**src/rtl/popcount_pkg.sv**
```systemverilog
// Shared types and helpers for the streaming population counter.
// clog2 sizes the per-word count; sat_add clamps a sum to a destination width.
package popcount_pkg;

    typedef enum logic [0:0] {
        ST_ACC = 1'b0,
        ST_OUT = 1'b1
    } state_e;

    function automatic int clog2(input int unsigned value);
        int result;
        result = 0;
        for (int i = 0; i < 32; i++) begin
            if ((64'd1 << i) < 64'(value)) begin
                result = i + 1;
            end else begin
                result = result;
            end
        end
        return result;
    endfunction

    // Sum of two values clamped to 2^width-1; width must be 1..31.
    function automatic logic [31:0] sat_add(input logic [31:0] a,
                                            input logic [31:0] b,
                                            input int          width);
        logic [32:0] sum;
        logic [32:0] limit;
        sum   = {1'b0, a} + {1'b0, b};
        limit = (33'd1 << width) - 33'd1;
        if (sum > limit) begin
            return limit[31:0];
        end else begin
            return sum[31:0];
        end
    endfunction

endpackage

```
**src/rtl/popcount_word.sv**
```systemverilog
// Combinational ones-count of a single WIDTH-bit word.
module popcount_word
    import popcount_pkg::*;
#(
    parameter int WIDTH = 16,
    parameter int CNT_W = clog2(WIDTH + 1)
) (
    input  logic [WIDTH-1:0] data_i,
    output logic [CNT_W-1:0] count_o
);

    // Adder chain over the word bits.
    always_comb begin
        count_o = '0;
        for (int i = 0; i < WIDTH; i++) begin
            count_o = count_o + CNT_W'(data_i[i]);
        end
    end

endmodule

```
**src/rtl/popcount_accum.sv**
```systemverilog
// Frame-based ones accumulator: sums per-word pop counts until in_last,
// then holds the saturated total, word count and clamp flag until taken.
module popcount_accum
    import popcount_pkg::*;
#(
    parameter int WIDTH  = 16,
    parameter int ACC_W  = 16,
    parameter int WCNT_W = 8
) (
    input  logic              clk,
    input  logic              rst_n,
    input  logic              flush,
    input  logic              in_valid,
    output logic              in_ready,
    input  logic [WIDTH-1:0]  in_data,
    input  logic              in_last,
    output logic              out_valid,
    input  logic              out_ready,
    output logic [ACC_W-1:0]  out_count,
    output logic [WCNT_W-1:0] out_words,
    output logic              out_sat
);

    localparam int          POP_W   = clog2(WIDTH + 1);
    localparam logic [31:0] ACC_MAX = (32'd1 << ACC_W) - 32'd1;

    if (ACC_W < POP_W || ACC_W > 31) begin : g_acc_w_check
        $error("popcount_accum: ACC_W must be in clog2(WIDTH+1)..31");
    end

    state_e              state_q, state_d;
    logic [ACC_W-1:0]    acc_q, acc_d;
    logic [WCNT_W-1:0]   words_q, words_d;
    logic                sat_q, sat_d;
    logic                out_valid_q, out_valid_d;
    logic [ACC_W-1:0]    out_count_q, out_count_d;
    logic [WCNT_W-1:0]   out_words_q, out_words_d;
    logic                out_sat_q, out_sat_d;

    logic [POP_W-1:0]    pop_s;
    logic                in_ready_s;
    logic                accept_s;
    logic [ACC_W-1:0]    acc_sum_s;
    logic                overflow_s;
    logic [WCNT_W-1:0]   words_inc_s;

    popcount_word #(.WIDTH(WIDTH)) u_word (
        .data_i  (in_data),
        .count_o (pop_s)
    );

    // Saturating sums for the word being offered this cycle.
    always_comb begin
        accept_s    = in_valid && in_ready_s;
        acc_sum_s   = ACC_W'(sat_add(32'(acc_q), 32'(pop_s), ACC_W));
        overflow_s  = (32'(acc_q) + 32'(pop_s)) > ACC_MAX;
        words_inc_s = (&words_q) ? words_q : words_q + WCNT_W'(1);
    end

    // State register.
    always_ff @(posedge clk or negedge rst_n) begin
        if (!rst_n) begin
            state_q <= ST_ACC;
        end else begin
            state_q <= state_d;
        end
    end

    // Next-state logic.
    always_comb begin
        state_d = state_q;
        case (state_q)
            ST_ACC: begin
                if (accept_s && in_last) begin
                    state_d = ST_OUT;
                end else begin
                    state_d = ST_ACC;
                end
            end
            ST_OUT: begin
                if (out_ready) begin
                    state_d = ST_ACC;
                end else begin
                    state_d = ST_OUT;
                end
            end
            default: state_d = ST_ACC;
        endcase
    end

    // FSM output: upstream handshake.
    always_comb begin
        in_ready_s = 1'b0;
        case (state_q)
            ST_ACC:  in_ready_s = !flush;
            ST_OUT:  in_ready_s = 1'b0;
            default: in_ready_s = 1'b0;
        endcase
    end

    // Accumulator and result next-state; a flush only matters while accumulating.
    always_comb begin
        acc_d       = acc_q;
        words_d     = words_q;
        sat_d       = sat_q;
        out_valid_d = out_valid_q;
        out_count_d = out_count_q;
        out_words_d = out_words_q;
        out_sat_d   = out_sat_q;
        if (state_q == ST_ACC) begin
            if (flush) begin
                acc_d   = '0;
                words_d = '0;
                sat_d   = 1'b0;
            end else if (accept_s && in_last) begin
                out_count_d = acc_sum_s;
                out_words_d = words_inc_s;
                out_sat_d   = sat_q | overflow_s;
                out_valid_d = 1'b1;
                acc_d       = '0;
                words_d     = '0;
                sat_d       = 1'b0;
            end else if (accept_s) begin
                acc_d   = acc_sum_s;
                words_d = words_inc_s;
                sat_d   = sat_q | overflow_s;
            end else begin
                acc_d = acc_q;
            end
        end else begin
            if (out_ready) begin
                out_valid_d = 1'b0;
            end else begin
                out_valid_d = out_valid_q;
            end
        end
    end

    // Datapath and result registers.
    always_ff @(posedge clk or negedge rst_n) begin
        if (!rst_n) begin
            acc_q       <= '0;
            words_q     <= '0;
            sat_q       <= 1'b0;
            out_valid_q <= 1'b0;
            out_count_q <= '0;
            out_words_q <= '0;
            out_sat_q   <= 1'b0;
        end else begin
            acc_q       <= acc_d;
            words_q     <= words_d;
            sat_q       <= sat_d;
            out_valid_q <= out_valid_d;
            out_count_q <= out_count_d;
            out_words_q <= out_words_d;
            out_sat_q   <= out_sat_d;
        end
    end

    assign in_ready  = in_ready_s;
    assign out_valid = out_valid_q;
    assign out_count = out_count_q;
    assign out_words = out_words_q;
    assign out_sat   = out_sat_q;

endmodule
```
**config.mk**
```make
export PLATFORM = asap7
export DESIGN_NAME = popcount_accum
export DESIGN_NICKNAME = d
export VERILOG_FILES = /design/src/rtl/popcount_pkg.sv /design/src/rtl/popcount_word.sv /design/src/rtl/popcount_accum.sv
export SDC_FILE = /design/constraint.sdc
export NUM_CORES = 1
export LEC_CHECK = 0
export BUFFER_PORTS_ARGS = -buffer_cell BUFx2_ASAP7_75t_R
export CAP_MARGIN = 20
export CORE_MARGIN = 1
export CORE_UTILIZATION = 45
export CORNER = TC
export CTS_BUF_LIST = BUFx4_ASAP7_75t_R BUFx8_ASAP7_75t_R BUFx16f_ASAP7_75t_R
export DETAILED_ROUTE_END_ITERATION = 8
export GPL_TIMING_DRIVEN = 0
export MAX_ROUTING_LAYER = M5
export PLACE_DENSITY = 0.66
export REMOVE_ABC_BUFFERS = 1
export SETUP_SLACK_MARGIN = 2.0
export SYNTH_ARGS = -nofsm -noshare
export SYNTH_HDL_FRONTEND = slang
export SYNTH_HIERARCHICAL = 1
export SYNTH_MINIMUM_KEEP_SIZE = 0
export SYNTH_SLANG_ARGS = --single-unit
export TNS_END_PERCENT = 5
```
**constraint.sdc**
```tcl
# times in ps, capacitances in fF
create_clock -name clk -period 1220 [get_ports clk]
set_clock_uncertainty 15 [all_clocks]
set_input_delay 183 -clock clk [delete_from_list [all_inputs] [get_ports clk]]
set_output_delay 183 -clock clk [all_outputs]
set_load 2 [all_outputs]
```
==> metrics.cfg, run 1 <==
[sta]
worst_slack_ps = 340
max_freq_ghz = 1.14
slew_headroom = 0.268
min_period_ps = 880
grt_setup_unrepaired = no
drv_slew = 0
timing.final.crit_share = 0.722
setup_viol = 0
finalHoldViolCount = 0
tightest_slew_ps = 234
fin_setup_tns_ps = 0

[min_path]
hold_class = register to register
hp-start = out_count[11]
min_to = out_count[11]
hold_depth = 1

[cts]
postCtsSetupBuffers = 0
cts_root_buffer = BUFx4
hold_buffers = 0
cts_resized = 0
cts_tree = built
cts.sinks = 52
clockBufferDepth = 2
htreeDepth = 2
cts_buffers = 5
clkLatencyLatePin_ps = 60
cts.reportedPaths.clkPinSlew_ps = 28

[run]
maxCapViolCount = 0

[floorplanning]
initial_utilization = 0.466
dieArea_um2 = 164
die_h_um = 12.8
die_w_um = 12.8
rows = 39
core_um2 = 113
io_pins = 49

[final_layout]
fin_nets = 505
drive_gt1_frac = 0.334
syn_to_final_growth_pct = 13.6
fin_cells = 551
fin_util = 0.529
antenna_cells = 0

[synth]
syn_area_um2 = 52.7
synth_seq_cells = 52
ys_types = 44
synth_flop_cell = DFFASRHQNx1
synthArstFlopShare = 1.00
syn_inst = 386
ys_warn_count = 33
seq_area_frac_synth = 0.374
synth_area_per_cell_um2 = 0.137

[critical_path]
slowest_delay_ps = 109
r2r_slack_ps = 817
slowest_stage = FAx1
worstPathMaxFanout = 10
arrival_ps = 908
cp-end-kind = register
crit_path_frequent_cell = FAx1
worstSetupStartpointType = input port
cp.required_ps = 1248
reg2reg_depth = 6
crit_path_cell_trace = BUFx2, INVx1, FAx1, INVx1, FAx1, INVx2, FAx1, INVx1, FAx1, INVx8, FAx1, XNOR2x2, XNOR2x2, INVx1, OA211x2, OR3x1, OAI22x1, AND3x2, AO221x2
r2r_start = acc_q[11]
crit_type = input port to register
rr_endpoint = acc_q[5]

[placement]
io_buffers = 48
place_hpwl_um = 695
placed_cells_incl_taps = 543
place_ws_ps = 269
gp_congestion = 0.583

[drt]
vias = 3715
final_antenna_net_count = 0
postRouteWirelength_um = 978
drc = 0
avgViaCountPerCell = 6.74
drtPass1Iterations = 4
wl_per_cell_um = 1.77
drt-initial-drc-count = 102

[global_route]
first_global_vias = 3534
overflow = 0
grt_start_max_net_pins = 53
grt_use_total = 0.0976
grt_pass1_wl_um = 1620

[power_and_ir_drop]
power_density_nw_per_um2 = 3160
power.total_uw = 189
cellLeakagePower_nw = 40.6
vdd_drop_max_mv = 1.23

[outcome]
status = complete, no violations

[sequential cells by signal, summed over array words and instances (netlist names)]
register   flops
words_q        8
acc_q         16
state_q        1
out_words      8
out_count     16
out_sat        1
sat_q          1
out_valid      1
[worst max path at each step]
| stage | from | to | slack (ps) | depth (start not counted) |
|---|---|---|---|---|
| floorplan | in_data[7] | acc_q[10] | 342 | 18 |
| global placement | in_data[7] | acc_q[5] | 273 | 19 |
| detailed placement | in_data[7] | acc_q[10] | 269 | 19 |
| CTS | in_data[7] | acc_q[10] | 335 | 19 |
| global route | in_data[7] | acc_q[10] | 311 | 19 |
| finish | in_data[7] | acc_q[5] | 340 | 19 |
[synth_stat cells (all sizes together), types with 5 or more instances]
master     instances  share of area
AND2              16          0.027
AND3               9          0.015
AO21              20          0.033
AO22               8          0.020
AOI21             14          0.031
AOI211             5          0.017
BUF               20          0.032
DFFASRHQN         52           0.37
FA                11          0.043
INV               77          0.067
NAND2             10          0.019
NOR2              13          0.023
OA21              19          0.037
OA211             11          0.024
OA22               6          0.017
OAI21              6          0.013
OAI22             10          0.028
OR2               13          0.022
OR3               15          0.025
OR4               11          0.022
XNOR2             10          0.030
XOR2               6          0.018
[area by class of cell]
class                           instances  area, um^2
Fill cell                             624        53.3
Timing Repair Buffer                   48        3.50
Sequential cell                        52        19.7
Clock inverter                          1      0.0875
Inverter                               77        3.53
Tie cell                               52        2.27
Tap cell                               78        2.27
Clock buffer                            7       0.787
Multi-Input combinational cell        236        27.7
[per-layer routing]
metal	GRT usage	share of wire	wire length (um)
M5	0.0223	0.028	27
M2	0.166	0.39	377
M7	-	0	0
M6	-	0	0
M3	0.158	0.52	512
M4	0.0177	0.062	61
[cell families after synthesis]
logic type,count (synthesis),synth area share
fa+ha+maj,14,0.0501
flops,52,0.374
simple gates,96,0.173
buf+inv,97,0.0993
other cells,1,0.000830
xor+xnor,16,0.0487
compound gates,110,0.254
[worst max-delay path, delay by kind of cell]
family | cells | cell delay, ps
adders and majority gates | 5 | 303
buffers and inverters | 7 | 117
and+or+nand+nor | 2 | 105
xor gates and xnor gates | 2 | 72
AOI/OAI and AO/OA | 3 | 122
[per-stage QoR]
stage	cell area [um^2]	hold slack [ps]
2_1_floorplan	53.2	40.1
5_1_grt	59.9	42.4
4_1_cts	59.9	40.8
6_report	59.9	40.4
3_5_place_dp	59.0	41.7
3_3_place_gp	59.0	41.9
[placed cells by master (no fill, tap or decap), types with 4 or more instances in the layout]
cell | netlist | layout
OR4x1 | 8 | 8
OR2x2 | 13 | 13
XOR2x2 | 6 | 6
OAI22x1 | 10 | 10
INVx1 | 73 | 73
BUFx2 | 15 | 48
DFFASRHQNx1 | 52 | 52
NAND2x1 | 8 | 8
XNOR2x2 | 10 | 10
OA22x2 | 6 | 6
AO22x1 | 7 | 7
AO21x1 | 20 | 20
AND2x2 | 16 | 16
AOI21x1 | 14 | 14
AOI211x1 | 5 | 5
AOI22x1 | 4 | 4
NOR2x1 | 12 | 12
OR3x1 | 15 | 15
AND3x1 | 8 | 8
OA21x2 | 19 | 19
TIEHIx1 | 1 | 52
BUFx4 | 0 | 6
FAx1 | 11 | 11
OA211x2 | 11 | 11
OAI21x1 | 6 | 6
[power breakdown]
part	internal [mW]	total (mW)	switching (mW)
Clock	0.0121	0.0288	0.0167
Combinational	0.0542	0.107	0.0529
Sequential	0.0472	0.0536	0.00634
No activity file was read; power rests on OpenSTA's default activity.
==> run 2: changes to the inputs <==
--- a/config.mk
+++ b/config.mk
@@ -5,6 +5,7 @@
 export SDC_FILE = /design/constraint.sdc
 export NUM_CORES = 1
 export LEC_CHECK = 0
+export ABC_AREA = 1
 export BUFFER_PORTS_ARGS = -buffer_cell BUFx2_ASAP7_75t_R
 export CAP_MARGIN = 20
 export CORE_MARGIN = 1
@@ -14,7 +15,7 @@
 export DETAILED_ROUTE_END_ITERATION = 8
 export GPL_TIMING_DRIVEN = 0
 export MAX_ROUTING_LAYER = M5
-export PLACE_DENSITY = 0.66
+export PLACE_DENSITY = 0.68
 export REMOVE_ABC_BUFFERS = 1
 export SETUP_SLACK_MARGIN = 2.0
 export SYNTH_ARGS = -nofsm -noshare
==> constraint.sdc (replaced) <==
# times in ps, capacitances in fF
create_clock -name clk -period 710 [get_ports clk]
set_clock_uncertainty 15 [all_clocks]
set_input_delay 106.5 -clock clk [delete_from_list [all_inputs] [get_ports clk]]
set_output_delay 106.5 -clock clk [all_outputs]
set_load 2 [all_outputs]
==> run 2 against run 1 <==
  * Combinational power is 90% higher
  * Highest routed layer unchanged
  * Sequential power is 40% higher
  * Worst hold slack worse by 0.93 ps
  * First-iteration DRC count is 32% lower
  * Clock-buffer cell count stayed put
  * Critical path type unchanged
==> metrics.cfg, run 2 <==
[min_path]
min_to = out_words[6]
hold_depth = 1  ; unchanged
hp-start = out_words[6]
hold_class = register to register

[drt]
top_layer = M5
avgViaCountPerCell = 5.88  ; -13%
wl_m2_um = 352  ; -6.6%
postRouteWirelength_um = 879  ; -10%
wl_m4_um = 56  ; -8.2%
drtPass1Iterations = 2  ; -2
drc = 0  ; unchanged
wl_per_cell_um = 1.48  ; -17%
vias = 3491  ; -6.0%
dr_wl_m3_um = 444  ; -13%
final_antenna_net_count = 0  ; unchanged
drt-initial-drc-count = 69  ; -32%

[sta]
timing.hold.ws_ps = 39.5  ; -0.929 ps
worst_slack_ps = 34.3  ; -305 ps
setup_viol = 0  ; unchanged
max_freq_ghz = 1.48
grt_setup_unrepaired = yes
min_period_ps = 676
slew_headroom = 0.271  ; +0.00272
tightest_slew_ps = 233  ; -0.872 ps
timing.final.crit_share = 0.952
finalHoldViolCount = 0  ; unchanged
drv_slew = 0  ; unchanged

[floorplanning]
io_pins = 49  ; unchanged
initial_utilization = 0.460  ; -0.00589
rows = 40  ; +2.6%
dieArea_um2 = 168  ; +2.4%
die_w_um = 13.0  ; +1.2%
core_um2 = 118  ; +4.1%
die_h_um = 13.0  ; +1.2%

[synth]
syn_area_um2 = 54.2  ; +2.8%
synthArstFlopShare = 1.00  ; unchanged
syn_inst = 407  ; +5.4%
synth_flop_cell = DFFASRHQNx1
ys_types = 34  ; -23%
synth.area.top_cells = DFFASRHQNx1, NAND2x1, OAI21x1
ys_warn_count = 33  ; unchanged
synth_common_cells = INVx1, DFFASRHQNx1, NAND2x1, NOR2x1, OAI21x1
yosysMostFrequentCell = INVx1
synth_seq_cells = 52  ; unchanged
yosysTopAreaCell = DFFASRHQNx1
synth_area_per_cell_um2 = 0.133  ; -2.5%
synth_top_area_share = 0.364  ; -0.0102
seq_area_frac_synth = 0.364  ; -0.0102

[critical_path]
slowest_stage = FAx1
rr_endpoint = out_sat
worstSetupStartpointType = input port
crit_path_cell_trace = BUFx2, FAx1, FAx1, INVx1, FAx1, INVx1, FAx1, BUFx3, NAND2x2, MAJx2, OAI21x1, XOR2x1, XNOR2x2, NAND2x1, NOR2x1, AOI21x1, OAI21x1, NAND2x1, OAI21x1, NAND2x1
cp.required_ps = 735  ; -512 ps
worstPathMaxFanout = 4  ; -6
reg2reg_depth = 7  ; +1
slowest_delay_ps = 68  ; -41 ps
critPathBufInv = 4  ; -3
r2r_start = state_q
r2r_slack_ps = 291  ; -526 ps
crit_type = input port to register
crit_path_frequent_cell = FAx1
cp-end-kind = register
arrival_ps = 701  ; -207 ps
cp_top_family = adder cells

[final_layout]
fin_nets = 546  ; +8.1%
final_common_cell = INVx1
fill_cells = 626  ; +0.32%
fin_cells = 594  ; +7.8%
final_cell_mix = INVx1, NAND2x1, DFFASRHQNx1, TIEHIx1, BUFx2
drive_gt1_frac = 0.216  ; -0.118
antenna_cells = 0  ; unchanged
syn_to_final_growth_pct = 16.7

[global_route]
first_global_vias = 3401  ; -3.8%
overflow = 0  ; unchanged
grt_use_total = 0.0896  ; -0.00800
grt_start_max_net_pins = 53  ; unchanged
grt_pass1_wl_um = 1530  ; -5.9%

[power_and_ir_drop]
vdd_drop_max_mv = 2.12  ; +71%
power.total_uw = 326  ; +72%
cellLeakagePower_nw = 43.0  ; +6.0%
power_density_nw_per_um2 = 5160  ; +63%

[cts]
cts_buffers = 5  ; unchanged
htreeDepth = 2  ; unchanged
hold_buffers = 0  ; unchanged
cts.sinks = 52  ; unchanged
clockBufferDepth = 2  ; unchanged
cts.reportedPaths.clkPinSlew_ps = 31  ; +3 ps
cts_root_buffer = BUFx4
cts_tree = built
clkLatencyLatePin_ps = 60  ; about the same

[placement]
io_buffers = 48  ; unchanged
placed_cells_incl_taps = 575  ; +5.9%
place_ws_ps = -233  ; -502 ps
place_hpwl_um = 674  ; -3.0%
gp_congestion = 0.571  ; -2.1%

[outcome]
status = complete, no violations

[run]
maxCapViolCount = 0  ; unchanged

==> run 2: changes by cell type after synthesis, sizes merged, moves of 8 or more <==
cell | before | now
AND2 | 16 | 4
NOR2 | 13 | 42
OR2 | 13 | 2
AO22 | 8 | 0
OAI21 | 6 | 36
OA21 | 19 | 2
NAND2 | 10 | 57
OR4 | 11 | 1
INV | 77 | 90
AO21 | 20 | 9
AOI21 | 14 | 27
OA211 | 11 | 0
OR3 | 15 | 2
==> run 2: power by group <==
| part | internal [mW] | total [mW] | switching, mW |
|---|---|---|---|
| clock | 0.0207 | 0.0485 | 0.0277 |
| sequential | 0.0690 | 0.0753 | 0.00630 |
| combinational | 0.0878 | 0.203 | 0.115 |
| total | 0.178 | 0.326 | 0.149 |
==> run 2: metrics by stage <==
stage               TNS (ps)   util  area, um^2
CTS                        0  0.535        63.0
global placement       -6613  0.517        60.9
global route               0  0.537        63.2
finish                     0  0.537        63.2
floorplan              -4262      -        55.1
detailed placement     -6916  0.520        61.2
==> run 2: cells by family (layout without fill, tap and decap cells) <==
| family | count (synthesis) | count (layout) | share of synthesized area |
|---|---|---|---|
| compound gates | 93 | 93 | 0.205 |
| xor+xnor | 18 | 18 | 0.0541 |
| fa+ha+maj | 12 | 12 | 0.0439 |
| buf+inv | 103 | 159 | 0.101 |
| flops | 52 | 52 | 0.364 |
| other cells | 1 | 52 | 0.000807 |
| simple gates | 128 | 128 | 0.232 |
==> run 2: how the worst max path moves through the flow <==
stage	start	end	slack, ps	cells past startpoint
3_5_place_dp	in_data[7]	out_count[0]	-233	19
5_1_grt	in_data[1]	acc_q[13]	0.8	20
6_report	in_data[1]	acc_q[13]	34	20
3_3_place_gp	in_data[7]	out_count[0]	-219	19
2_1_floorplan	in_data[7]	acc_q[0]	-146	18
4_1_cts	in_data[1]	acc_q[0]	13	20
==> run 2: repair_timing <==
action | CTS | global route
gates resized for setup | 0 | 2
hold endpoints to repair | 0 | 0
pin swaps | 5 | 5
endpoints found under the setup margin | 34 | 26
setup buffers | 9 | 2
==> run 2: metal layers <==
metal  up-vias  track usage
M1        1390            -
M7           -            -
M4          28       0.0165
M5           0       0.0171
M2        1944        0.158
M6           0            -
M3         129        0.143
==> run 2: cell type report <==
cell class                 count  area, um^2  share of cell area
multi-input combinational    251        29.0               0.458
sequential                    52        19.7               0.312
timing repair buffer          61        4.99              0.0788
inverter                      90        4.10              0.0648
tap                           80        2.33              0.0369
tie                           52        2.27              0.0360
clock buffer                   7       0.787              0.0124
clock inverter                 1      0.0875             0.00138
==> run 3: changes to the inputs <==
--- a/config.mk
+++ b/config.mk
@@ -5,7 +5,6 @@
 export SDC_FILE = /design/constraint.sdc
 export NUM_CORES = 1
 export LEC_CHECK = 0
-export ABC_AREA = 1
 export BUFFER_PORTS_ARGS = -buffer_cell BUFx2_ASAP7_75t_R
 export CAP_MARGIN = 20
 export CORE_MARGIN = 1
==> run 3 against run 2 <==
  * Largest power group unchanged
  * Non-clock buffer count down 1
  * Critical path type unchanged
  * Clock power down 10%
  * Cell count down 5.1%
  * Via count up 8.2%
  * Highest routed layer unchanged
  * Clock-buffer cell count down 2
  * The flow now finishes with violations (negative setup slack)
  * Maximum frequency down 7.3%
==> metrics.cfg, run 3 (same netlist as run 1, synthesis figures left out) <==
[floorplanning]
initial_utilization = 0.466  ; +0.00589
die_h_um = 12.8  ; -1.2%
rows = 39  ; -2.5%
die_w_um = 12.8  ; -1.2%
core_um2 = 113  ; -3.9%
io_pins = 49  ; unchanged
dieArea_um2 = 164  ; -2.3%

[placement]
place_hpwl_um = 694  ; +2.9%
io_buffers = 48  ; unchanged
placed_area_um2 = 59.0  ; -3.6%
gp_congestion = 0.586  ; +2.6%
place_ws_ps = -163  ; +69.6 ps

[min_path]
min_to = state_q
hold_class = input port to register
hp-start = out_ready
hold_depth = 2  ; +1

[sta]
slew_headroom = 0.286  ; +0.0152
tightest_slew_ps = 228  ; -4.88 ps
min_period_ps = 729  ; +53.6 ps
finalHoldViolCount = 0  ; unchanged
setup_viol = 33  ; +33
worst_slack_ps = -19.3  ; -53.6 ps
timing.hold.ws_ps = 38.8  ; -0.692 ps
timing.final.crit_share = 1.03  ; +0.0754
grt_setup_unrepaired = yes
drv_slew = 0  ; unchanged
max_freq_ghz = 1.37  ; -7.3%

[final_layout]
fin_nets = 518  ; -5.1%
fill_cells = 598  ; -4.5%
final_cell_mix = INVx1, DFFASRHQNx1, TIEHIx1
multi_input_comb_area_um2 = 28.0  ; -3.5%
final_common_cell = INVx1
final_area_um2 = 61.6  ; -2.7%
syn_to_final_growth_pct = 16.8  ; about the same
fin_util = 0.544  ; +0.00725
seq_area_um2 = 19.7  ; unchanged
drive_gt1_frac = 0.366  ; +0.150
antenna_cells = 0  ; unchanged

[critical_path]
reg2reg_depth = 6  ; -1
cp-end-kind = register
arrival_ps = 757  ; +56 ps
crit_path_frequent_cell = FAx1
rr_endpoint = acc_q[10]
worstSetupStartpointType = input port
r2r_start = acc_q[11]
cp.required_ps = 738  ; +2 ps
slowest_delay_ps = 109  ; +41 ps
worstPathMaxFanout = 7  ; +3
crit_type = input port to register
r2r_slack_ps = 308  ; +17 ps
slowest_stage = FAx1
crit_path_cell_trace = BUFx12f, FAx1, FAx1, INVx2, FAx1, INVx1, FAx1, INVx8, FAx1, XNOR2x2, XNOR2x2, INVx2, OA211x2, OR3x2, OAI22x1, BUFx6f, AO211x2, AO22x2

[outcome]
status = finished, violations left
violations = negative setup slack

[drt]
final_antenna_net_count = 0  ; unchanged
vias = 3777  ; +8.2%
postRouteWirelength_um = 1000  ; +14%
drc = 0  ; unchanged
avgViaCountPerCell = 6.70  ; +14%
drt-initial-drc-count = 85  ; +23%
drtPass1Iterations = 4  ; +2
wl_per_cell_um = 1.77  ; +20%

[cts]
clockBufferDepth = 2  ; unchanged
cts.reportedPaths.clkPinSlew_ps = 29  ; -2 ps
cts_root_buffer = BUFx4
cts_tree = built
cts.sinks = 52  ; unchanged
htreeDepth = 2  ; unchanged
cts_buffers = 5  ; unchanged
hold_buffers = 0  ; unchanged
clkLatencyLatePin_ps = 60  ; about the same

[power_and_ir_drop]
power_density_nw_per_um2 = 5500  ; +6.6%
cellLeakagePower_nw = 43.8  ; +1.8%
vdd_drop_max_mv = 2.02  ; -4.4%

[global_route]
m2_usage = 0.168  ; +0.0104
grt_use_total = 0.101  ; +0.0110
grt_pass1_wl_um = 1670  ; +9.3%
grt_start_max_net_pins = 53  ; unchanged
busiest_layer = M3
first_global_vias = 3593  ; +5.6%
overflow = 0  ; unchanged
grtUsagem3 = 0.169  ; +0.0257
gr-usage-m4 = 0.0177  ; +0.00122

[run]
maxCapViolCount = 0  ; unchanged

==> run 3: timing repair <==
item / CTS / global route
endpoints found under the hold margin: 0 / 0
gates resized for setup: 14 / 3
gates cloned: 1 / 0
setup buffers: 12 / 0
pin swaps: 17 / 3
endpoints found under the setup margin: 34 / 34
==> run 3: critical path: cells and delay by family <==
kind | cells | cell delay, ps
compound gates | 4 | 113
xor+xnor | 2 | 75
fa+ha+maj | 5 | 309
buf+inv | 6 | 102
simple gates | 1 | 46
==> run 3: layout make-up <==
type | instances | share of cell area
clock buffer | 5 | 0.00829
sequential | 52 | 0.320
clock inverter | 3 | 0.00355
timing repair buffer | 60 | 0.0817
tap | 78 | 0.0369
tie | 52 | 0.0369
multi-input combinational | 237 | 0.454
inverter | 77 | 0.0583
==> run 3: through the flow <==
stage | TNS (ps) | std cells | power (mW)
after floorplan | -2565 | 417 | 0.251
after global placement | -4488 | 543 | 0.277
after detailed placement | -4628 | 543 | 0.279
after CTS | -167 | 564 | 0.340
after global routing | -1015 | 564 | 0.353
final | -323 | 564 | 0.339
==> run 3: worst max-delay path by stage <==
stage               startpoint   endpoint
floorplan           in_data[7]  acc_q[10]
global placement    in_data[7]   acc_q[5]
detailed placement  in_data[7]  acc_q[10]
CTS                 in_data[3]  acc_q[12]
global route        in_data[3]  acc_q[12]
finish              in_data[3]  acc_q[12]
==> run 3: routing by layer <==
metal	part of all wire	wire length, um	vias to the layer above
M1	-	-	1423
M2	0.36	363	2128
M6	0	0	0
M7	0	0	-
M5	0.020	20	0
M4	0.075	75	23
M3	0.54	541	203
==> run 3: power breakdown <==
group / internal (mW) / total (mW) / switching, mW
Combinational: 0.107 / 0.203 / 0.0959
Clock: 0.0145 / 0.0436 / 0.0291
Sequential: 0.0812 / 0.0922 / 0.0110
